$ cat src/rtl/bcd_gated_freq_counter_pkg.sv
// ---------------------------------------------------------------------------
// bcd_gated_freq_counter_pkg : shared constants and window-phase decode
// Rev 1.0
// ---------------------------------------------------------------------------
`default_nettype none

package bcd_gated_freq_counter_pkg;

  localparam int          DIGIT_W   = 4;
  localparam logic [3:0]  BCD_MAX   = 4'd9;
  localparam int          EDGE_RISE = 0;
  localparam int          EDGE_BOTH = 1;

  typedef enum logic [1:0] {
    WIN_IDLE  = 2'd0,
    WIN_OPEN  = 2'd1,
    WIN_COUNT = 2'd2,
    WIN_CLOSE = 2'd3
  } win_phase_e;

  function automatic win_phase_e win_phase(input logic gate, input logic gate_d);
    win_phase_e ph;
    case ({gate, gate_d})
      2'b10:   ph = WIN_OPEN;
      2'b11:   ph = WIN_COUNT;
      2'b01:   ph = WIN_CLOSE;
      default: ph = WIN_IDLE;
    endcase
    return ph;
  endfunction

endpackage

`default_nettype wire

$ cat src/rtl/bcd_gated_freq_counter_if.sv
// ---------------------------------------------------------------------------
// bcd_gated_freq_counter_if : signal-in / gate / latched-result bundle
// Rev 1.0
// ---------------------------------------------------------------------------
`default_nettype none

interface bcd_gated_freq_counter_if #(
  parameter int DIGITS = 6
);
  logic                  sig_in;
  logic                  gate;
  logic [4*DIGITS-1:0]   result;
  logic                  result_ovf;
  logic                  result_valid;
  logic                  busy;

  modport master (
    output sig_in, gate,
    input  result, result_ovf, result_valid, busy
  );

  modport slave (
    input  sig_in, gate,
    output result, result_ovf, result_valid, busy
  );
endinterface

`default_nettype wire

$ cat src/rtl/bcd_gated_freq_counter_bcd_decade.sv
// ---------------------------------------------------------------------------
// bcd_decade : one 0-9 BCD digit with synchronous load and ripple carry
// Rev 1.0
// ---------------------------------------------------------------------------
`default_nettype none

module bcd_decade
  import bcd_gated_freq_counter_pkg::*;
(
  input  logic               clock,
  input  logic               clear,
  input  logic               load,
  input  logic [DIGIT_W-1:0] load_val,
  input  logic               c_in,
  output logic               c_out,
  output logic [DIGIT_W-1:0] digit
);

  logic [DIGIT_W-1:0] digit_q;
  logic [DIGIT_W-1:0] digit_d;

  always_comb begin
    digit_d = digit_q;
    if (load) begin
      digit_d = load_val;
    end else if (c_in) begin
      digit_d = (digit_q == BCD_MAX) ? '0 : digit_q + 1'b1;
    end
  end

  always_ff @(posedge clock or posedge clear) begin
    if (clear) digit_q <= '0;
    else       digit_q <= digit_d;
  end

  // Carry is combinational so the whole chain settles within one cycle.
  assign c_out = c_in & (digit_q == BCD_MAX);
  assign digit = digit_q;

endmodule

`default_nettype wire

$ cat src/rtl/bcd_gated_freq_counter.sv
// ---------------------------------------------------------------------------
// bcd_gated_freq_counter : gated multi-decade BCD edge counter with latch
// Rev 1.0
// ---------------------------------------------------------------------------
`default_nettype none

module bcd_gated_freq_counter
  import bcd_gated_freq_counter_pkg::*;
#(
  parameter int DIGITS      = 6,
  parameter int SYNC_STAGES = 2,
  parameter int EDGE_MODE   = 0
) (
  input  logic                    clock,
  input  logic                    clear,
  bcd_gated_freq_counter_if.slave bus
);

  localparam int RES_W = DIGIT_W * DIGITS;

  logic [SYNC_STAGES-1:0] sync_q, sync_d;
  logic                   s_d_q, s_d_d;
  logic                   gate_d_q, gate_d_d;
  logic                   sticky_ovf_q, sticky_ovf_d;
  logic [RES_W-1:0]       result_q, result_d;
  logic                   result_ovf_q, result_ovf_d;
  logic                   result_valid_q, result_valid_d;

  logic                   s;
  logic                   inc;
  win_phase_e             phase;
  logic                   load;
  logic [DIGITS:0]        carry;
  logic [RES_W-1:0]       count;

  assign s     = sync_q[SYNC_STAGES-1];
  assign phase = win_phase(bus.gate, gate_d_q);
  assign load  = (phase == WIN_OPEN);

  generate
    if (EDGE_MODE == EDGE_BOTH) begin : g_edge_both
      assign inc = s ^ s_d_q;
    end else begin : g_edge_rise
      assign inc = s & ~s_d_q;
    end
  endgenerate

  // Only the counting phase feeds the chain; open loads, close ignores inc.
  assign carry[0] = inc & (phase == WIN_COUNT);

  generate
    for (genvar g = 0; g < DIGITS; g++) begin : g_decade
      logic [DIGIT_W-1:0] lv;
      if (g == 0) begin : g_lsd
        assign lv = {{(DIGIT_W-1){1'b0}}, inc};
      end else begin : g_upper
        assign lv = '0;
      end
      bcd_decade u_decade (
        .clock    (clock),
        .clear    (clear),
        .load     (load),
        .load_val (lv),
        .c_in     (carry[g]),
        .c_out    (carry[g+1]),
        .digit    (count[g*DIGIT_W +: DIGIT_W])
      );
    end
  endgenerate

  always_comb begin
    sync_d         = {sync_q[SYNC_STAGES-2:0], bus.sig_in};
    s_d_d          = s;
    gate_d_d       = bus.gate;
    sticky_ovf_d   = sticky_ovf_q;
    result_d       = result_q;
    result_ovf_d   = result_ovf_q;
    result_valid_d = 1'b0;
    case (phase)
      WIN_OPEN:  sticky_ovf_d = 1'b0;
      WIN_COUNT: if (carry[DIGITS]) sticky_ovf_d = 1'b1;
      WIN_CLOSE: begin
        result_d       = count;
        result_ovf_d   = sticky_ovf_q;
        result_valid_d = 1'b1;
      end
      default: ;
    endcase
  end

  always_ff @(posedge clock or posedge clear) begin
    if (clear) begin
      sync_q         <= '0;
      s_d_q          <= 1'b0;
      gate_d_q       <= 1'b0;
      sticky_ovf_q   <= 1'b0;
      result_q       <= '0;
      result_ovf_q   <= 1'b0;
      result_valid_q <= 1'b0;
    end else begin
      sync_q         <= sync_d;
      s_d_q          <= s_d_d;
      gate_d_q       <= gate_d_d;
      sticky_ovf_q   <= sticky_ovf_d;
      result_q       <= result_d;
      result_ovf_q   <= result_ovf_d;
      result_valid_q <= result_valid_d;
    end
  end

  assign bus.result       = result_q;
  assign bus.result_ovf   = result_ovf_q;
  assign bus.result_valid = result_valid_q;
  assign bus.busy         = gate_d_q;

endmodule

`default_nettype wire

$ cat src/flat_wrapper.sv
// flat-port wrapper written by rule: the top's interface ports become plain ports
module bcd_gated_freq_counter_flat import bcd_gated_freq_counter_pkg::*;
#(
  parameter int DIGITS      = 6,
  parameter int SYNC_STAGES = 2,
  parameter int EDGE_MODE   = 0
)
  (clock, clear, bus_sig_in, bus_gate, bus_result, bus_result_ovf, bus_result_valid, bus_busy);
  bcd_gated_freq_counter_if #(.DIGITS(DIGITS)) bus_i ();
  input  logic clock;
  input  logic clear;
  input wire logic [$bits(bus_i.sig_in)-1:0] bus_sig_in;
  input wire logic [$bits(bus_i.gate)-1:0] bus_gate;
  output wire logic [$bits(bus_i.result)-1:0] bus_result;
  output wire logic [$bits(bus_i.result_ovf)-1:0] bus_result_ovf;
  output wire logic [$bits(bus_i.result_valid)-1:0] bus_result_valid;
  output wire logic [$bits(bus_i.busy)-1:0] bus_busy;
  assign bus_i.sig_in = bus_sig_in;
  assign bus_i.gate = bus_gate;
  assign bus_result = bus_i.result;
  assign bus_result_ovf = bus_i.result_ovf;
  assign bus_result_valid = bus_i.result_valid;
  assign bus_busy = bus_i.busy;
  bcd_gated_freq_counter #(.DIGITS(DIGITS), .SYNC_STAGES(SYNC_STAGES), .EDGE_MODE(EDGE_MODE)) u_core (.clock(clock), .clear(clear), .bus(bus_i));
endmodule
$ cat config.mk
export PLATFORM = asap7
export DESIGN_NAME = bcd_gated_freq_counter_flat
export DESIGN_NICKNAME = d
export VERILOG_FILES = /design/src/rtl/bcd_gated_freq_counter_pkg.sv /design/src/rtl/bcd_gated_freq_counter_if.sv /design/src/rtl/bcd_gated_freq_counter_bcd_decade.sv /design/src/rtl/bcd_gated_freq_counter.sv /design/src/flat_wrapper.sv
export SDC_FILE = /design/constraint.sdc
export NUM_CORES = 1
export LEC_CHECK = 0
export BUFFER_PORTS_ARGS = -buffer_cell BUFx2_ASAP7_75t_R
export CAP_MARGIN = 15
export CORE_ASPECT_RATIO = 0.5
export CORE_MARGIN = 2
export CORE_UTILIZATION = 50
export CORNER = WC
export DETAILED_ROUTE_END_ITERATION = 7
export GPL_ROUTABILITY_DRIVEN = 0
export GPL_TIMING_DRIVEN = 1
export PLACE_DENSITY = 0.72
export SYNTH_ARGS = -nofsm -noshare
export SYNTH_HDL_FRONTEND = slang
export SYNTH_SLANG_ARGS = --single-unit
$ cat constraint.sdc
# times in ps, capacitances in fF
create_clock -name clock -period 390 [get_ports clock]
set_clock_uncertainty 5 [all_clocks]
set_input_delay 39 -clock clock [delete_from_list [all_inputs] [get_ports clock]]
set_output_delay 39 -clock clock [all_outputs]
set_load 3 [all_outputs]
$ cat asap7_excerpts/config.mk
# Excerpt of asap7/config.mk
# The design's config.mk overrides what is set with ?=.
export DONT_USE_CELLS          = *x1p*_ASAP7* *xp*_ASAP7*
export DONT_USE_CELLS          += SDF* ICG*
export PLACE_DENSITY ?= 0.60
export MIN_ROUTING_LAYER       ?= M2
export MIN_CLK_ROUTING_LAYER   ?= M4
export MAX_ROUTING_LAYER       ?= M7
$ cat asap7_excerpts/tech.lef
# Excerpt of asap7/lef/asap7_tech_1x_201209.lef
LAYER M2
  TYPE ROUTING ;
  DIRECTION HORIZONTAL ;
  WIDTH 0.018 ;
  PITCH 0.045 0.036 ;
END M2
LAYER M3
  TYPE ROUTING ;
  DIRECTION VERTICAL ;
  PITCH 0.036 ;
  WIDTH 0.018 ;
END M3
LAYER M4
  TYPE ROUTING ;
  DIRECTION HORIZONTAL ;
  PITCH 0.048 ;
  WIDTH 0.024 ;
END M4
LAYER M5
  TYPE ROUTING ;
  DIRECTION VERTICAL ;
  PITCH 0.048 ;
  WIDTH 0.024 ;
END M5
LAYER M6
  TYPE ROUTING ;
  DIRECTION HORIZONTAL ;
  PITCH 0.064 ;
  WIDTH 0.032 ;
END M6
LAYER M7
  TYPE ROUTING ;
  DIRECTION VERTICAL ;
  PITCH 0.064 ;
  WIDTH 0.032 ;
  TYPE ROUTING ;
  DIRECTION VERTICAL ;
END M7
# Excerpt of asap7/lef/asap7sc7p5t_28_R_1x_220121a.lef
SITE asap7sc7p5t
  CLASS CORE ;
  SIZE 0.054 BY 0.270 ;
END asap7sc7p5t
$ cat asap7_excerpts/setRC.tcl
# Excerpt of asap7/setRC.tcl
# Resistance in kohm and capacitance in fF, per um of wire. Final timing uses extracted values instead.
set_layer_rc -layer M2 -resistance 4.62311E-02 -capacitance 1.84542E-01
set_layer_rc -layer M3 -resistance 3.63251E-02 -capacitance 1.53955E-01
set_layer_rc -layer M4 -resistance 2.03083E-02 -capacitance 1.89434E-01
set_layer_rc -layer M5 -resistance 1.93005E-02 -capacitance 1.71593E-01
set_layer_rc -layer M6 -resistance 1.18619E-02 -capacitance 1.76146E-01
set_layer_rc -layer M7 -resistance 1.25311E-02 -capacitance 1.47030E-01
set_wire_rc -signal -resistance 3.23151E-02 -capacitance 1.73323E-01
set_wire_rc -clock -resistance 5.13971E-02 -capacitance 1.44549E-01
$ cat asap7_excerpts/cells.lib
/* An excerpt, not the whole library; the values are those that the flow read. Cells: for some kinds
   of gate, the type with the most instances after synthesis of the first run. Some cells of the
   worst setup path after synthesis of the first run are included. Some of that path's arcs have
   their delay table, with only the index points near the path's slews and loads. Where several
   tables fit an arc's edges, the slowest sets its delay; tables that set no delay on this path are
   left out. Further tables are examples, with their first few index points only. Units and nominal
   conditions, the same in each file, are given once. Other cells, attributes and tables are
   omitted. */
/* asap7/lib/NLDM/asap7sc7p5t_AO_RVT_SS_nldm_211120.lib.gz */
library (asap7sc7p5t_AO_RVT_SS_nldm_211120) {
  delay_model : table_lookup;
  capacitive_load_unit (1,ff);
  leakage_power_unit : "1pW";
  time_unit : "1ps";
  voltage_unit : "1V";
  nom_temperature : 100;
  nom_voltage : 0.63;
  operating_conditions (PVT_0P63V_100C) {
    process : 1;
    temperature : 100;
    voltage : 0.63;
  }
  cell (AO21x1_ASAP7_75t_R) {
    area : 0.08748;
    leakage_power () {
      value : 1595.57;
    }
    pin (Y) {
      direction : output;
      function : "(A1 * A2) + (B)";
      max_capacitance : 46.08;
    }
    pin (A1) {
      direction : input;
      capacitance : 0.514506;
    }
    pin (A2) {
      direction : input;
      capacitance : 0.528252;
    }
    pin (B) {
      direction : input;
      capacitance : 0.529141;
    }
  }
}
/* asap7/lib/NLDM/asap7sc7p5t_INVBUF_RVT_SS_nldm_220122.lib.gz */
library (asap7sc7p5t_INVBUF_RVT_SS_nldm_211120) {
  lu_table_template (delay_template_7x7_x1) {
    variable_1 : input_net_transition;
    variable_2 : total_output_net_capacitance;
  }
  cell (INVx1_ASAP7_75t_R) {
    area : 0.04374;
    leakage_power () {
      value : 707.158;
    }
    pin (Y) {
      direction : output;
      function : "!A";
      max_capacitance : 46.08;
      timing () {
        related_pin : "A";
        timing_sense : negative_unate;
        timing_type : combinational;
        cell_fall (delay_template_7x7_x1) {
          index_1 ("40, 80, 160");
          index_2 ("0.72, 1.44, 2.88, 5.76");
          values ( \
            "17.9629, 23.5335, 31.9242, 45.8725", \
            "24.2246, 32.2549, 44.0278, 61.344", \
            "32.7812, 43.8698, 60.0924, 84.6722" \
          );
        }
      }
    }
    pin (A) {
      direction : input;
      capacitance : 0.578766;
    }
  }
}
/* asap7/lib/NLDM/asap7sc7p5t_OA_RVT_SS_nldm_211120.lib.gz */
library (asap7sc7p5t_OA_RVT_SS_nldm_211120) {
  lu_table_template (delay_template_7x7_x1) {
    variable_1 : input_net_transition;
    variable_2 : total_output_net_capacitance;
  }
  power_lut_template (power_template_7x7_x1) {
    variable_1 : input_transition_time;
    variable_2 : total_output_net_capacitance;
  }
  cell (OA21x2_ASAP7_75t_R) {
    area : 0.10206;
    leakage_power () {
      value : 2495.68;
    }
    pin (Y) {
      direction : output;
      function : "(A1 * B) + (A2 * B)";
      max_capacitance : 92.16;
      internal_power () {
        related_pin : "B";
        when : "(!A1 * A2)";
        rise_power (power_template_7x7_x1) {
          index_1 ("5, 10");
          index_2 ("1.44, 2.88");
          values ( \
            "0.137654, 0.143701", \
            "0.135728, 0.141562" \
          );
        }
      }
    }
    pin (A1) {
      direction : input;
      capacitance : 0.513005;
    }
    pin (A2) {
      direction : input;
      capacitance : 0.542924;
    }
    pin (B) {
      direction : input;
      capacitance : 0.531608;
    }
  }
  cell (OAI22x1_ASAP7_75t_R) {
    area : 0.1458;
    pin (Y) {
      direction : output;
      function : "(!A1 * !A2) + (!B1 * !B2)";
      max_capacitance : 46.08;
      timing () {
        related_pin : "B2";
        timing_sense : negative_unate;
        timing_type : combinational;
        when : "(A1 * A2 * !B1)";
        cell_rise (delay_template_7x7_x1) {
          index_1 ("20, 40");
          index_2 ("0.72, 1.44");
          values ( \
            "21.9911, 26.6105", \
            "27.8868, 33.1101" \
          );
        }
      }
    }
    pin (A1) {
      direction : input;
      capacitance : 0.986373;
    }
    pin (A2) {
      direction : input;
      capacitance : 1.12479;
    }
    pin (B1) {
      direction : input;
      capacitance : 0.900174;
    }
    pin (B2) {
      direction : input;
      capacitance : 1.03847;
    }
  }
}
/* asap7/lib/NLDM/asap7sc7p5t_SEQ_RVT_SS_nldm_220123.lib */
library (asap7sc7p5t_SEQ_RVT_SS_nldm_220123) {
  lu_table_template (delay_template_7x7) {
    variable_1 : input_net_transition;
    variable_2 : total_output_net_capacitance;
  }
  power_lut_template (passive_power_template_7x1) {
    variable_1 : input_transition_time;
  }
  cell (DFFASRHQNx1_ASAP7_75t_R) {
    area : 0.37908;
    leakage_power () {
      value : 4004.39;
    }
    pin (QN) {
      direction : output;
      function : "IQN";
      max_capacitance : 46.08;
      timing () {
        related_pin : "CLK";
        timing_sense : non_unate;
        timing_type : rising_edge;
        cell_rise (delay_template_7x7) {
          index_1 ("5, 10, 20");
          index_2 ("1.44, 2.88, 5.76, 11.52");
          values ( \
            "83.5419, 97.0244, 119.339, 158.132", \
            "85.3986, 98.8772, 121.191, 159.987", \
            "89.1247, 102.605, 124.919, 163.711" \
          );
        }
      }
    }
    pin (CLK) {
      direction : input;
      capacitance : 0.433982;
      internal_power () {
        when : "(!D * !RESETN * !SETN * !QN)";
        rise_power (passive_power_template_7x1) {
          index_1 ("5, 10, 20");
          values ( \
            "0.212268, 0.210696, 0.208206" \
          );
        }
      }
    }
    pin (D) {
      direction : input;
      capacitance : 0.527811;
    }
    pin (RESETN) {
      direction : input;
      capacitance : 0.704025;
    }
    pin (SETN) {
      direction : input;
      capacitance : 1.02641;
    }
    ff (IQN,IQNN) {
      clear : "!SETN";
      clocked_on : "CLK";
      next_state : "!D";
      preset : "!RESETN";
    }
  }
}
/* asap7/lib/NLDM/asap7sc7p5t_SIMPLE_RVT_SS_nldm_211120.lib.gz */
library (asap7sc7p5t_SIMPLE_RVT_SS_nldm_211120) {
  lu_table_template (delay_template_7x7_x1) {
    variable_1 : input_net_transition;
    variable_2 : total_output_net_capacitance;
  }
  cell (NAND2x1_ASAP7_75t_R) {
    area : 0.08748;
    leakage_power () {
      value : 1019.9;
    }
    pin (Y) {
      direction : output;
      function : "(!A) + (!B)";
      max_capacitance : 46.08;
    }
    pin (A) {
      direction : input;
      capacitance : 0.924899;
    }
    pin (B) {
      direction : input;
      capacitance : 0.924444;
    }
  }
  cell (OR4x1_ASAP7_75t_R) {
    area : 0.10206;
    pin (Y) {
      direction : output;
      function : "(A) + (B) + (C) + (D)";
      max_capacitance : 46.08;
      timing () {
        related_pin : "D";
        timing_sense : positive_unate;
        timing_type : combinational;
        cell_fall (delay_template_7x7_x1) {
          index_1 ("20, 40");
          index_2 ("0.72, 1.44, 2.88");
          values ( \
            "59.705, 66.0229, 76.118", \
            "62.8918, 69.2171, 79.3043" \
          );
        }
      }
    }
    pin (A) {
      direction : input;
      capacitance : 0.553988;
    }
    pin (B) {
      direction : input;
      capacitance : 0.50988;
    }
    pin (C) {
      direction : input;
      capacitance : 0.505853;
    }
    pin (D) {
      direction : input;
      capacitance : 0.524946;
    }
  }
}
=== Word-level counts from Yosys, hierarchy flattened ===
Index checks and enable logic that the tools add are counted.

* $add $sub $neg: 6
* Multiplexer cells: 22
* Reductions and logical operators: 8
* Eq/ne operators: 13
* Bitwise operators: 9

{| class="wikitable"
|+ Operators with widths
! cell !! count
|-
| $mux 4 || 18
|-
| $add 4x1->4 const B || 6
|-
| $eq 4x4->1 const B || 6
|-
| $reduce_bool 2->1 || 7
|-
| $and 1x1->1 || 8
|-
| $eq 2x2->1 const B || 4
|-
| $pmux 2 s3 || 1
|-
| $eq 2x1->1 const B || 2
|-
| $mux 1 || 2
|-
| $ne 2x2->1 const B || 1
|-
| $pmux 1 s2 || 1
|-
| $reduce_and 2->1 || 1
|-
| $not 1->1 || 1
|}

* Bits in registers: 55
* Input port bits: 4
* Output and inout bits: 27
* Word-level logic and storage cells: 71

=== Logic depth before layout (Yosys ltp) ===
Gate-level depths: netlist of the first run.

* Word-level depth: 12
* Gate-level depth with buffers: 7
* Depth with buffers taken out: 5

=== Modules after synthesis ===
A second synthesis of the first run with hierarchy kept.

* Cells, all modules: 295
* Area total of the unflattened synthesis: 44.192 sq um

{| class="wikitable"
|+ Modules (own cells, without submodules)
! module !! instances !! area an instance (sq um) !! cells an instance !! sequential area each (sq um)
|-
| bcd_decade || 6 || 3.980 || 28 || 1.516
|-
| bcd_gated_freq_counter || 1 || 20.310 || 127 || 11.751
|}

=== Least setup slack after synthesis of the first run ===
No wires, ideal clock.

* Kind: register -> register
* Start point: register u_core.g_decade[1].u_decade.digit_q[2]
* End point: register u_core.sticky_ovf_q
* Clock period less this slack: 445.1 ps
* Buffers on the path: 1
* Data arrival time: 401.1 ps
* Data required time: 346.0 ps
* Setup time: 39.0 ps
* Path slack: -55.1 ps
* Stages on the path, launching flop included: 7
* Path through: DFFASRHQNx1 -> INVx1 -> OR4x1 -> OR5x1 -> BUFx6f -> OR3x1 -> OAI22x1

* Longest elaborated chain between the ends: 8

{| class="wikitable"
|+ Ends and longest elaborated chain
! what !! line !! RTL
|-
| start, declared || bcd_gated_freq_counter_bcd_decade.sv:19 || <nowiki>logic [DIGIT_W-1:0] digit_q;</nowiki>
|-
| start signal, assigned || bcd_gated_freq_counter_bcd_decade.sv:33 || <nowiki>else digit_q <= digit_d;</nowiki>
|-
| $eq 4x4->1 || bcd_gated_freq_counter_bcd_decade.sv:37 || <nowiki>assign c_out = c_in & (digit_q == BCD_MAX);</nowiki>
|-
| $and 1x1->1 (5 in series) || bcd_gated_freq_counter_bcd_decade.sv:37 ||
|-
| $ne 2x2->1 (no line) || n/a ||
|-
| $reduce_and 2->1 (no line) || n/a ||
|-
| end signal, assigned || bcd_gated_freq_counter.sv:104 || <nowiki>sticky_ovf_q <= sticky_ovf_d;</nowiki>
|-
| end, declared || bcd_gated_freq_counter.sv:24 || <nowiki>logic sticky_ovf_q, sticky_ovf_d;</nowiki>
|}

No other way between the ends.
A chain may end at the register's enable or synchronous reset.

=== Worst setup path after layout of the first run ===
* Start point: register u_core.gate_d_q, in the netlist u_core.bus.busy
* End point: register u_core.g_decade[3].u_decade.digit_q[3]

* Longest elaborated chain between the ends: 8
* Elaborated cells between the ends (all ways): 12
* Those cells by class: eq/ne: 5; mux: 2; bitwise: 4; reduce/logical: 1

{| class="wikitable"
|+ Ends and longest elaborated chain
! what !! line !! RTL
|-
| start, declared || bcd_gated_freq_counter.sv:23 || <nowiki>logic gate_d_q, gate_d_d;</nowiki>
|-
| start signal, assigned || bcd_gated_freq_counter.sv:103 || <nowiki>gate_d_q <= gate_d_d;</nowiki>
|-
| $eq 2x1->1 / $eq 2x2->1 (equally long branches) || bcd_gated_freq_counter_pkg.sv:23 || <nowiki>case ({gate, gate_d})</nowiki>
|-
| $pmux 2 s3 (*) || bcd_gated_freq_counter_pkg.sv:23 ||
|-
| $eq 2x2->1 || bcd_gated_freq_counter.sv:49 || <nowiki>assign carry[0] = inc & (phase == WIN_COUNT);</nowiki>
|-
| $and 1x1->1 || bcd_gated_freq_counter.sv:49 ||
|-
| $and 1x1->1 (3 in series) || bcd_gated_freq_counter_bcd_decade.sv:37 ||
|-
| $reduce_bool 2->1 (no line) || n/a ||
|-
| end signal, assigned || bcd_gated_freq_counter_bcd_decade.sv:33 ||
|-
| end, declared || bcd_gated_freq_counter_bcd_decade.sv:19 ||
|}

Mark *: on every way between the ends. The rest lies on a longest branch, timed or not.

=== The excerpt's cells in the synthesized netlist of the first run ===
{| class="wikitable"
|+ Cells by type
! library cell !! count !! total area (sq um)
|-
| INVx1 || 57 || 2.493
|-
| DFFASRHQNx1 || 55 || 20.849
|-
| OA21x2 || 34 || 3.470
|-
| NAND2x1 || 30 || 2.624
|-
| AO21x1 || 14 || 1.225
|-
| OR4x1 || 10 || 1.021
|-
| OAI22x1 || 1 || 0.146
|-
| other types (27) || 94 || 9.929
|-
| total || 295 || 41.757
|}

=== Worst setup path after synthesis of the first run, arc by arc ===
No wires, ideal clock.

* Kind: register -> register
* Clock arrival at the launching flip-flop: 0.0 ps

{| class="wikitable"
|+ Arcs
! library cell !! timing arc !! edge in and out !! slew at the input (ps) !! fanout !! load (fF) !! arc delay (ps) !! output arrival (ps)
|-
| DFFASRHQNx1 || CLK->QN || rise->rise || 0.0 || 6 || 3.90 || 103.1 || 103.1
|-
| INVx1 || A->Y || rise->fall || 75.9 || 3 || 1.88 || 34.9 || 138.0
|-
| OR4x1 || D->Y || fall->fall || 37.0 || 5 || 2.42 || 75.6 || 213.6
|-
| OR5x1 || C->Y || fall->fall || 40.2 || 1 || 1.12 || 77.5 || 291.1
|-
| BUFx6f || A->Y || fall->fall || 30.6 || 9 || 6.01 || 36.1 || 327.2
|-
| OR3x1 || B->Y || fall->fall || 17.7 || 2 || 1.53 || 51.2 || 378.4
|-
| OAI22x1 || B2->Y || fall->rise || 26.9 || 1 || 0.53 || 22.7 || 401.1
|}

* Data arrival time: 401.1 ps
* Data required time: 346.0 ps
* Path slack: -55.1 ps

==> metrics.json, run 1 <==
{
  "synthDominantCellAreaShare": 0.499,
  "wl_m3_microns": 390,
  "achievable-frequency_ghz": 2.35,
  "synthCells": 295,
  "timing.critical_path.arrival_ps": 477,
  "grt_pass1_vias": 2835,
  "floorplan_row_count": 23,
  "cts_buffer_depth": 2,
  "timing.critical_path.fanout_max": 5,
  "largest_delay_share_family_worst_path": "simple AND/OR/NAND/NOR gates",
  "routed-via-count": 3136,
  "ff_latch_area_sq_um": 20.8,
  "fin_crit_ps": 425,
  "dr_top_layer": "M5",
  "clockRootBuffer": "BUFx4_ASAP7_75t_R",
  "synth-async-reset-ratio": 1.00,
  "tritoncts": "done",
  "critPathCaptureType": "flip-flop",
  "detail_route.drc_violations": 0,
  "route.detailed.vias_per_inst": 6.37,
  "syn2layout_area_growth_pct": 27.9,
  "worstRegToRegCells": 6,
  "die_h_microns": 10.5,
  "grt_first_pass_wirelength_mm": 1.30,
  "number_of_placed_cells_counting_well_taps": 474,
  "antennaDiodeCount": 0,
  "hold_viol_final": 0,
  "half_perimeter_wire_length_after_detailed_placement_microns": 617,
  "violations_in_the_final_reports": "negative setup slack",
  "floorplan.die_area_sq_um": 177,
  "dr.pass1.iters": 3,
  "final_layout_size_suffix_gt1_frac": 0.408,
  "synth.top_cells.by_area": "DFFASRHQNx1_ASAP7_75t_R, OA21x2_ASAP7_75t_R, NAND2x1_ASAP7_75t_R, INVx1_ASAP7_75t_R, AND4x1_ASAP7_75t_R",
  "run_status": "finished with violations",
  "setup_viol": 20,
  "worstPathBufferInverterCount": 2,
  "yosys_register_bits": 55,
  "post_synth_instance_area_sq_um": 41.8,
  "worst_skew_pair.late_latency_ps": 85,
  "finish.cell_count_without_fillers": 492,
  "timing.critical_path.slowest_stage_cell": "DFFASRHQNx1_ASAP7_75t_R",
  "totalPowerFinal_w": 0.000228,
  "cts_max_level": 2,
  "clk_transition_reported_paths_ps": 44,
  "cellLeakagePower_nw": 567,
  "worstReg2RegStart": "u_core.bus.busy$_DFF_PP0_",
  "cts_made_buffers": 5,
  "average_size_of_a_mapped_cell_sq_um": 0.142,
  "cts_sinks": 55,
  "max_slew_margin": 0.576,
  "timing_max_transition_violations_final": 0,
  "drt_iter0_markers": 73,
  "initial_utilization": 0.523,
  "ant_nets": 0,
  "design.final.nets": 449,
  "timing.final.ws_setup_ps": -35.1,
  "cpPeakStageDelay_ps": 108,
  "m2_length_microns": 304,
  "io_buffer_count": 30,
  "drv.max_cap_violation_count": 0,
  "placeableCoreArea_sq_um": 79.8,
  "critical_path_required_ps": 442,
  "cp_cell_sequence": "BUFx3, INVx5, AND4x2, AND4x1, AND5x1, OA31x2",
  "worst_setup_path_start_kind": "flip-flop",
  "timing.reg2reg.setup_slack_ps": -35,
  "global_route.overflow_total": 0,
  "timing.setup.critical_path_class": "reg2reg",
  "multi_input_area_sq_um": 17.0,
  "design.portCount": 31,
  "yosys.cell_types.count": 34,
  "setup_total_negative_slack_ps": -411,
  "cell_type_contributing_the_most_total_cell_area_after_synthesis": "DFFASRHQNx1_ASAP7_75t_R",
  "power.density_nw_per_um2": 4260,
  "drt-total-wl_microns": 792,
  "vdd_ir_drop_max_uv": 2160,
  "hold_path.class": "in2async",
  "ys.warnings.count": 1,
  "reg2reg_capture_point": "u_core.g_decade[3].u_decade.digit[3]$_DFFE_PP0P_",
  "most_common_flop_cell_mapped_by_yosys": "DFFASRHQNx1_ASAP7_75t_R",
  "num-fill-cells": 438,
  "wire_per_inst_microns": 1.61,
  "rsz_0062_raised_after_global_routing": "yes",
  "die_width_microns": 16.9,
  "synth_seq_area_share": 0.499,
  "wl_m4_microns": 83,
  "worst_pin_slew_ps": 136,
  "min_period_over_period": 1.09,
  "pin_count_of_the_biggest_net_entering_global_routing": 47,
  "global_route.usage.total": 0.0554
}
worst register-to-register path, stage delays in order (launching register included):
cell and delay [ps]:
DFFASRHQNx1_ASAP7_75t_R 108, BUFx3_ASAP7_75t_R 45, INVx5_ASAP7_75t_R 11, AND4x2_ASAP7_75t_R 66, AND4x1_ASAP7_75t_R 60, AND5x1_ASAP7_75t_R 61
OA31x2_ASAP7_75t_R 42
area by class of cell:
| class | count | area share |
|---|---|---|
| Sequential cell | 55 | 0.390 |
| Multi-Input combinational cell | 164 | 0.318 |
| Timing Repair Buffer | 105 | 0.154 |
| Inverter | 59 | 0.0502 |
| Tie cell | 55 | 0.0450 |
| Tap cell | 46 | 0.0251 |
| Clock buffer | 8 | 0.0175 |
Yosys cell counts, types with 4 or more instances:
master and count:
OA21x2_ASAP7_75t_R 34, INVx1_ASAP7_75t_R 57, BUFx2_ASAP7_75t_R 9, OAI21x1_ASAP7_75t_R 5, NOR2x1_ASAP7_75t_R 4, AND2x2_ASAP7_75t_R 8
OR3x1_ASAP7_75t_R 8, AND5x1_ASAP7_75t_R 4, AO21x1_ASAP7_75t_R 14, OR4x1_ASAP7_75t_R 10, AND3x1_ASAP7_75t_R 9, NAND2x1_ASAP7_75t_R 30
DFFASRHQNx1_ASAP7_75t_R 55, AND4x1_ASAP7_75t_R 12
per-layer routing:
| layer | track usage | vias to the layer above |
|---|---|---|
| M4 | 0.0182 | 23 |
| M2 | 0.128 | 1710 |
| M6 | 0 | 0 |
| M5 | 0.0113 | 0 |
| M1 | - | 1223 |
| M7 | 0 | - |
| M3 | 0.111 | 180 |
stage by stage:
step / util / instance area [sq um] / hold WS (ps) / setup WS [ps]
floorplan: - / 44.4 / 15.1 / -51.2
global placement: 0.647 / 51.7 / 40.8 / -29.9
detailed placement: 0.647 / 51.7 / 41.0 / -40.1
CTS: 0.667 / 53.2 / 4.58 / -34.9
global route: 0.669 / 53.4 / 3.50 / -41.2
finish: 0.669 / 53.4 / 5.52 / -35.1
power breakdown:
part,total (W),switching [W],internal (W),leakage [nW]
Sequential,0.000103,0.00000287,0.000100,118
Combinational,0.0000525,0.0000303,0.0000218,434
Clock,0.0000722,0.0000386,0.0000336,15.8
Total,0.000228,0.0000717,0.000155,567
cell families (layout without fill, tap and decap cells):
kind of cell / after synthesis / after routing / synth area share
buffers and inverters: 75 / 172 / 0.0985
flip-flops: 55 / 55 / 0.499
XOR/XNOR: 2 / 2 / 0.00768
other: 1 / 55 / 0.00105
AND/OR/NAND/NOR: 98 / 98 / 0.227
AO/OA/AOI/OAI: 64 / 64 / 0.166
flip-flops by register name (all words and copies together) (netlist names):
signal                          flops
u_core.g_decade.u_decade.digit     24
u_core.sticky_ovf_q                 1
u_core.bus.result_ovf               1
u_core.sync_q                       2
u_core.bus.busy                     1
u_core.bus.result_valid             1
u_core.bus.result                  24
u_core.s_d_q                        1
placed cells by master (no fill, tap or decap), types with 4 or more instances in the layout:
master	synthesis	routed
BUFx2_ASAP7_75t_R	9	92
INVx1_ASAP7_75t_R	57	56
DFFASRHQNx1_ASAP7_75t_R	55	55
TIEHIx1_ASAP7_75t_R	1	55
OA21x2_ASAP7_75t_R	34	34
NAND2x1_ASAP7_75t_R	30	30
AO21x1_ASAP7_75t_R	14	14
OR4x1_ASAP7_75t_R	10	10
AND4x1_ASAP7_75t_R	12	10
AND2x2_ASAP7_75t_R	8	8
OR3x1_ASAP7_75t_R	8	8
BUFx3_ASAP7_75t_R	3	8
AND3x1_ASAP7_75t_R	9	7
BUFx6f_ASAP7_75t_R	3	6
OAI21x1_ASAP7_75t_R	5	5
AND3x2_ASAP7_75t_R	3	5
BUFx4_ASAP7_75t_R	0	5
NOR2x1_ASAP7_75t_R	4	4
worst max-delay path by stage:
stage                                                           startpoint                                          endpoint  slack (ps)  depth (start not counted)
after floorplan           u_core.g_decade[1].u_decade.digit[2]$_DFFE_PP0P_                   u_core.sticky_ovf_q$_DFFE_PP0P_         -51                          6
after global placement                           u_core.bus.busy$_DFF_PP0_  u_core.g_decade[3].u_decade.digit[3]$_DFFE_PP0P_         -30                          6
after detailed placement                         u_core.bus.busy$_DFF_PP0_  u_core.g_decade[3].u_decade.digit[3]$_DFFE_PP0P_         -40                          6
after CTS                                        u_core.bus.busy$_DFF_PP0_  u_core.g_decade[3].u_decade.digit[3]$_DFFE_PP0P_         -35                          6
after global routing                             u_core.bus.busy$_DFF_PP0_  u_core.g_decade[3].u_decade.digit[3]$_DFFE_PP0P_         -41                          6
final                                            u_core.bus.busy$_DFF_PP0_  u_core.g_decade[3].u_decade.digit[3]$_DFFE_PP0P_         -35                          6
timing repair:
| action | in CTS | in global routing |
|---|---|---|
| endpoints found under the hold margin | 11 | 0 |
| hold buffers | 6 | 0 |
| setup endpoints to repair | 20 | 21 |
| setup buffers | 2 | 2 |
| pin swaps | 15 | 10 |
| gates resized for setup | 4 | 1 |
Power figures use the tool's default switching activity.
==> run 2: changes to the inputs <==
--- a/config.mk
+++ b/config.mk
@@ -7,14 +7,16 @@
 export LEC_CHECK = 0
 export BUFFER_PORTS_ARGS = -buffer_cell BUFx2_ASAP7_75t_R
 export CAP_MARGIN = 15
+export CELL_PAD_IN_SITES_DETAIL_PLACEMENT = 2
+export CELL_PAD_IN_SITES_GLOBAL_PLACEMENT = 2
 export CORE_ASPECT_RATIO = 0.5
 export CORE_MARGIN = 2
-export CORE_UTILIZATION = 50
+export CORE_UTILIZATION = 36
 export CORNER = WC
 export DETAILED_ROUTE_END_ITERATION = 7
 export GPL_ROUTABILITY_DRIVEN = 0
 export GPL_TIMING_DRIVEN = 1
-export PLACE_DENSITY = 0.72
+export PLACE_DENSITY = 0.75
 export SYNTH_ARGS = -nofsm -noshare
 export SYNTH_HDL_FRONTEND = slang
 export SYNTH_SLANG_ARGS = --single-unit
==> run 2 against run 1 <==
- the run still ends with negative setup slack unresolved
- first-iteration DRC count up 2.7%
- clock-buffer cell count down 1
- die area up 26%
- global-route usage up 0.13 points
- final cell count up 3.0%
- sequential cell count unchanged
- clock power up 5.7%
- hold slack better by 4.7 ps
- sequential power about the same
- maximum frequency down 0.58%
- register-to-register slack worse by 2 ps
- critical path type unchanged
==> metrics.json, run 2 (synthesis gave the netlist of run 1 again) <==
{
  "syn2layout_area_growth_pct": 30.4,
  "grt_first_pass_wirelength_mm": 1.66,
  "placeableCoreArea_sq_um": 111,
  "num-fill-cells": 765,
  "cts_made_buffers": 5,
  "drt-total-wl_mm": 1.04,
  "share_comb_of_total_power": 0.230,
  "cellLeakagePower_nw": 592,
  "vdd_ir_drop_max_uv": 1360,
  "initial_utilization": 0.377,
  "routed-via-count": 3257,
  "timing_max_transition_violations_final": 0,
  "violations_in_the_final_reports": "negative setup slack",
  "worst_skew_pair.late_latency_ps": 87,
  "power.density_nw_per_um2": 4270,
  "hold_viol_final": 0,
  "achievable-frequency_ghz": 2.34,
  "pin_count_of_the_biggest_net_entering_global_routing": 34,
  "floorplan_row_count": 27,
  "setup_viol": 17,
  "half_perimeter_wire_length_after_detailed_placement_microns": 743,
  "design.portCount": 31,
  "drv.max_cap_violation_count": 0,
  "min_period_over_period": 1.10,
  "worstReg2RegStart": "u_core.s_d_q$_DFF_PP0_",
  "route.detailed.vias_per_inst": 6.42,
  "critical_path_required_ps": 445,
  "hold_path.class": "in2reg",
  "fraction_of_power_spent_switching_nets": 0.326,
  "run_status": "finished with violations",
  "reg2reg_capture_point": "u_core.g_decade[5].u_decade.digit[3]$_DFFE_PP0P_",
  "layout.cells.most_common_list": "BUFx2_ASAP7_75t_R, DFFASRHQNx1_ASAP7_75t_R, TIEHIx1_ASAP7_75t_R",
  "antennaDiodeCount": 0,
  "ant_nets": 0,
  "fin_crit_ps": 428,
  "detailedPlace.worstSlack_ps": -37.6,
  "die_h_microns": 11.6,
  "rsz_0062_raised_after_global_routing": "yes",
  "timing.critical_path.fanout_max": 7,
  "max_slew_margin": 0.643,
  "worst_pin_slew_ps": 114,
  "totalPowerFinal_w": 0.000233,
  "detail_route.drc_violations": 0,
  "global_route.usage.total": 0.0567,
  "worst_hold_path.endpoint": "u_core.g_decade[0].u_decade.digit[0]$_DFFE_PP0P_",
  "die_width_microns": 19.2,
  "sequentialPowerShare": 0.442,
  "floorplan.die_area_sq_um": 223,
  "io_buffer_count": 30,
  "cts_sinks": 55,
  "worstRegToRegCells": 6,
  "tritoncts": "done",
  "critPathCaptureType": "flip-flop",
  "timing.setup.critical_path_class": "reg2reg",
  "wire_per_inst_microns": 2.05,
  "final_layout_size_suffix_gt1_frac": 0.424,
  "cts_buffer_depth": 2,
  "design.final.nets": 456,
  "layout.cells.most_common": "BUFx2_ASAP7_75t_R",
  "drt_iter0_markers": 75,
  "min_path_cells": 4,
  "cts_max_level": 2,
  "internal_power_w": 0.000156,
  "timing.critical_path.arrival_ps": 483,
  "timing.reg2reg.setup_slack_ps": -38,
  "clockRootBuffer": "BUFx4_ASAP7_75t_R",
  "global_route.overflow_total": 0,
  "worst_setup_path_start_kind": "flip-flop",
  "worstHoldStart": "bus_gate",
  "timing.final.ws_setup_ps": -37.5,
  "net-switching-power_w": 0.0000759,
  "clk_transition_reported_paths_ps": 46,
  "grt_pass1_vias": 3288,
  "power.share.clock": 0.328,
  "dr.pass1.iters": 4
}
[run 2: cell count changes in the layout (fill, tap and decap cells not counted), moves of 2 or more]
cell	change
BUFx2_ASAP7_75t_R	+2
BUFx3_ASAP7_75t_R	+2
INVx1_ASAP7_75t_R	-2
INVx3_ASAP7_75t_R	+2
[run 2: metrics by stage]
stage	instance area (sq um)	util	std cells	hold WS (ps)	setup TNS, ps
final	54.5	0.492	507	10.2	-385
after detailed placement	51.4	0.465	478	41.0	-400
after global placement	51.4	0.465	478	41.2	-237
after global routing	54.5	0.492	507	6.32	-541
after CTS	53.9	0.487	503	8.23	-311
after floorplan	44.4	-	349	15.1	-330
[run 2: final cells by class]
cell class                      instances  area [sq um]  share of cell area
Clock inverter                          1        0.0729             0.00134
Timing Repair Buffer                  112          8.84               0.162
Clock buffer                            7         0.889              0.0163
Tie cell                               55          2.41              0.0442
Multi-Input combinational cell        164          17.1               0.314
Tap cell                               54          1.57              0.0289
Sequential cell                        55          20.8               0.383
Inverter                               59          2.73              0.0501
[run 2: routing by layer]
metal	routed length, microns	part of all wire	global-route usage
M7	0	0	0
M2	434	0.42	0.128
M3	525	0.50	0.119
M6	0	0	0
M4	66	0.063	0.0185
M5	15	0.014	0.00765
[run 2: power by group through the flow]
stage | sequential (W) | clock [W] | combinational (W)
5_1_grt | 0.000103 | 0.0000821 | 0.0000569
2_1_floorplan | 0.000106 | 0 | 0.0000357
3_3_place_gp | 0.000106 | 0 | 0.0000509
6_report | 0.000103 | 0.0000763 | 0.0000535
4_1_cts | 0.000103 | 0.0000782 | 0.0000536
3_5_place_dp | 0.000106 | 0 | 0.0000516
[run 2: worst max path at each step]
stage | from | to | slack [ps] | depth (start not counted)
final | u_core.s_d_q$_DFF_PP0_ | u_core.g_decade[5].u_decade.digit[3]$_DFFE_PP0P_ | -38 | 6
after global routing | u_core.s_d_q$_DFF_PP0_ | u_core.g_decade[5].u_decade.digit[3]$_DFFE_PP0P_ | -48 | 6
after CTS | u_core.g_decade[0].u_decade.digit[2]$_DFFE_PP0P_ | u_core.g_decade[5].u_decade.digit[3]$_DFFE_PP0P_ | -36 | 6
after detailed placement | u_core.g_decade[0].u_decade.digit[0]$_DFFE_PP0P_ | u_core.g_decade[5].u_decade.digit[3]$_DFFE_PP0P_ | -38 | 5
after global placement | u_core.bus.busy$_DFF_PP0_ | u_core.g_decade[3].u_decade.digit[1]$_DFFE_PP0P_ | -26 | 7
after floorplan | u_core.g_decade[1].u_decade.digit[2]$_DFFE_PP0P_ | u_core.sticky_ovf_q$_DFFE_PP0P_ | -51 | 6
[run 2: worst max-delay path, cell delays in order (launching register included)]
cell	delay, ps
DFFASRHQNx1_ASAP7_75t_R	96
INVx1_ASAP7_75t_R	26
OR4x2_ASAP7_75t_R	85
OR5x1_ASAP7_75t_R	85
BUFx6f_ASAP7_75t_R	40
OAI21x1_ASAP7_75t_R	18
AND3x2_ASAP7_75t_R	45
[run 2: timing repair]
action / 4_1_cts / 5_1_grt
pin swaps: 21 / 12
setup buffers: 11 / 5
endpoints found under the setup margin: 19 / 28
hold endpoints to repair: 24 / 0
resized for setup: 10 / 7
hold buffers: 6 / 0
==> run 3: changes to the inputs <==
--- a/config.mk
+++ b/config.mk
@@ -11,12 +11,12 @@
 export CELL_PAD_IN_SITES_GLOBAL_PLACEMENT = 2
 export CORE_ASPECT_RATIO = 0.5
 export CORE_MARGIN = 2
-export CORE_UTILIZATION = 36
+export CORE_UTILIZATION = 35
 export CORNER = WC
 export DETAILED_ROUTE_END_ITERATION = 7
 export GPL_ROUTABILITY_DRIVEN = 0
 export GPL_TIMING_DRIVEN = 1
-export PLACE_DENSITY = 0.75
+export PLACE_DENSITY = 0.73
 export SYNTH_ARGS = -nofsm -noshare
 export SYNTH_HDL_FRONTEND = slang
 export SYNTH_SLANG_ARGS = --single-unit
==> run 3 against run 2 <==
- the flow still finishes with violations (negative setup slack)
- non-clock buffer count is 5 higher
- sequential share of layout area down 0.17 points
- highest routed layer unchanged
- critical endpoint is now u_core.g_decade[3].u_decade.digit[3]$_DFFE_PP0P_
- global-route usage decreased by 0.052 points
- register-to-register slack gained 2 ps
- core utilization fell by 2.2 points
- first-iteration DRC count is 16% lower
==> metrics.json, run 3 (synthesis gave the netlist of run 1 again) <==
{
  "run_status": "finished with violations",
  "violations_in_the_final_reports": "negative setup slack",
  "clk_transition_reported_paths_ps": 45,
  "multi_input_area_sq_um": 17.0,
  "timing.critical_path.fanout_max": 5,
  "layout.cells.most_common": "BUFx2_ASAP7_75t_R",
  "timing.critical_path.slowest_stage_cell": "DFFASRHQNx1_ASAP7_75t_R",
  "cellLeakagePower_nw": 592,
  "io_buffer_count": 30,
  "design.final.nets": 461,
  "cpPeakStageDelay_ps": 113,
  "dr.pass1.iters": 3,
  "routed-via-count": 3196,
  "global_route.usage.total": 0.0562,
  "min_period_over_period": 1.09,
  "design.portCount": 31,
  "power.density_nw_per_um2": 4190,
  "totalPowerFinal_w": 0.000229,
  "initial_utilization": 0.359,
  "cp_cell_sequence": "BUFx6f, INVx5, AND4x2, AND4x1, AND5x1, OA31x2",
  "achievable-frequency_ghz": 2.35,
  "cts_made_buffers": 5,
  "final_layout_size_suffix_gt1_frac": 0.428,
  "num-fill-cells": 802,
  "half_perimeter_wire_length_after_detailed_placement_microns": 757,
  "clockRootBuffer": "BUFx4_ASAP7_75t_R",
  "cts_max_level": 2,
  "rsz_0062_raised_after_global_routing": "yes",
  "wire_per_inst_microns": 2.04,
  "cts_sinks": 55,
  "floorplan.die_area_sq_um": 228,
  "floorplan_row_count": 28,
  "die_h_microns": 11.7,
  "setup_viol": 19,
  "global_route.overflow_total": 0,
  "grt_first_pass_wirelength_mm": 1.67,
  "grt_pass1_vias": 3241,
  "ff_latch_area_sq_um": 20.8,
  "placeableCoreArea_sq_um": 116,
  "tritoncts": "done",
  "timing_max_transition_violations_final": 0,
  "die_width_microns": 19.4,
  "cts_buffer_depth": 2,
  "detail_route.drc_violations": 0,
  "pin_count_of_the_biggest_net_entering_global_routing": 30,
  "vdd_ir_drop_max_uv": 1360,
  "route.detailed.vias_per_inst": 6.22,
  "fin_crit_ps": 425,
  "drt_iter0_markers": 63,
  "worst_skew_pair.late_latency_ps": 87,
  "drv.max_cap_violation_count": 0,
  "syn2layout_area_growth_pct": 31.0,
  "worst_pin_slew_ps": 138,
  "antennaDiodeCount": 0,
  "setup_total_negative_slack_ps": -378,
  "timing.final.ws_setup_ps": -35.2,
  "critPathCaptureType": "flip-flop",
  "max_slew_margin": 0.568,
  "worst_setup_path_start_kind": "flip-flop",
  "timing.critical_path.arrival_ps": 481,
  "ant_nets": 0,
  "hold_viol_final": 0,
  "layout.cells.most_common_list": "BUFx2_ASAP7_75t_R, INVx1_ASAP7_75t_R, DFFASRHQNx1_ASAP7_75t_R, TIEHIx1_ASAP7_75t_R, OA21x2_ASAP7_75t_R",
  "timing.setup.critical_path_class": "reg2reg",
  "critical_path_required_ps": 446,
  "hold_path.class": "in2reg",
  "drt-total-wl_mm": 1.05
}
[run 3: cell type report]
| class | instances | area share |
|---|---|---|
| sequential | 55 | 0.381 |
| multi-input combinational | 164 | 0.311 |
| timing repair buffer | 117 | 0.169 |
| inverter | 59 | 0.0493 |
| tie | 55 | 0.0440 |
| tap | 56 | 0.0299 |
| clock buffer | 8 | 0.0157 |
[run 3: power breakdown]
| part | total [W] | internal [W] | switching, W | leakage, nW |
|---|---|---|---|---|
| registers | 0.000103 | 0.0000999 | 0.00000286 | 118 |
| clock network | 0.0000715 | 0.0000305 | 0.0000410 | 14.4 |
| logic | 0.0000547 | 0.0000228 | 0.0000314 | 459 |
[run 3: worst paths after layout]
path | slack [ps] | endpoint | from | depth (start not counted)
max | -35 | u_core.g_decade[3].u_decade.digit[3]$_DFFE_PP0P_ | u_core.bus.busy$_DFF_PP0_ | 6
max reg2reg | -35 | u_core.g_decade[3].u_decade.digit[3]$_DFFE_PP0P_ | u_core.bus.busy$_DFF_PP0_ | 6
min | 11 | u_core.g_decade[0].u_decade.digit[0]$_DFFE_PP0P_ | bus_gate | 4
min reg2reg | 62 | u_core.sync_q[1]$_DFF_PP0_ | u_core.sync_q[0]$_DFF_PP0_ | 1
min in group asynchronous | 20 | u_core.bus.result[16]$_DFFE_PP0P_ | clear | 4
max in group asynchronous | 234 | u_core.g_decade[5].u_decade.digit[2]$_DFFE_PP0P_ | clear | 5
[run 3: stage by stage]
step | setup WS (ps) | util | instances | cell area (sq um) | hold slack [ps]
after floorplan | -51.2 | - | 349 | 44.4 | 15.1
after global placement | -39.9 | 0.444 | 481 | 51.6 | 40.9
after detailed placement | -46.4 | 0.444 | 481 | 51.6 | 40.9
after CTS | -30.1 | 0.465 | 509 | 54.1 | 8.89
after global routing | -43.9 | 0.470 | 514 | 54.7 | 5.54
final | -35.2 | 0.470 | 514 | 54.7 | 11.1
[run 3: routing by layer]
metal  global-route usage  up-vias  routed length [microns]
M5                 0.0117        0                       21
M4                 0.0180       20                       57
M6                      0        0                        0
M7                      0        -                        0
M3                  0.115      108                      521
M2                  0.127     1821                      448
M1                      -     1247                        -
[run 3: critical path: cells and delay by family, from the launching register on]
kind                   cells  cell delay [ps]
DFF                        1              113
AOI/OAI and AO/OA          1               43
buffers and inverters      2               50
and+or+nand+nor            3              187
[run 3: repair_timing]
| item | in CTS | in global routing |
|---|---|---|
| endpoints found under the hold margin | 28 | 0 |
| hold buffers | 6 | 0 |
| resized for setup | 8 | 6 |
| pin swaps | 16 | 11 |
| setup buffers | 14 | 6 |
| setup endpoints to repair | 23 | 29 |
| cloned | 0 | 0 |
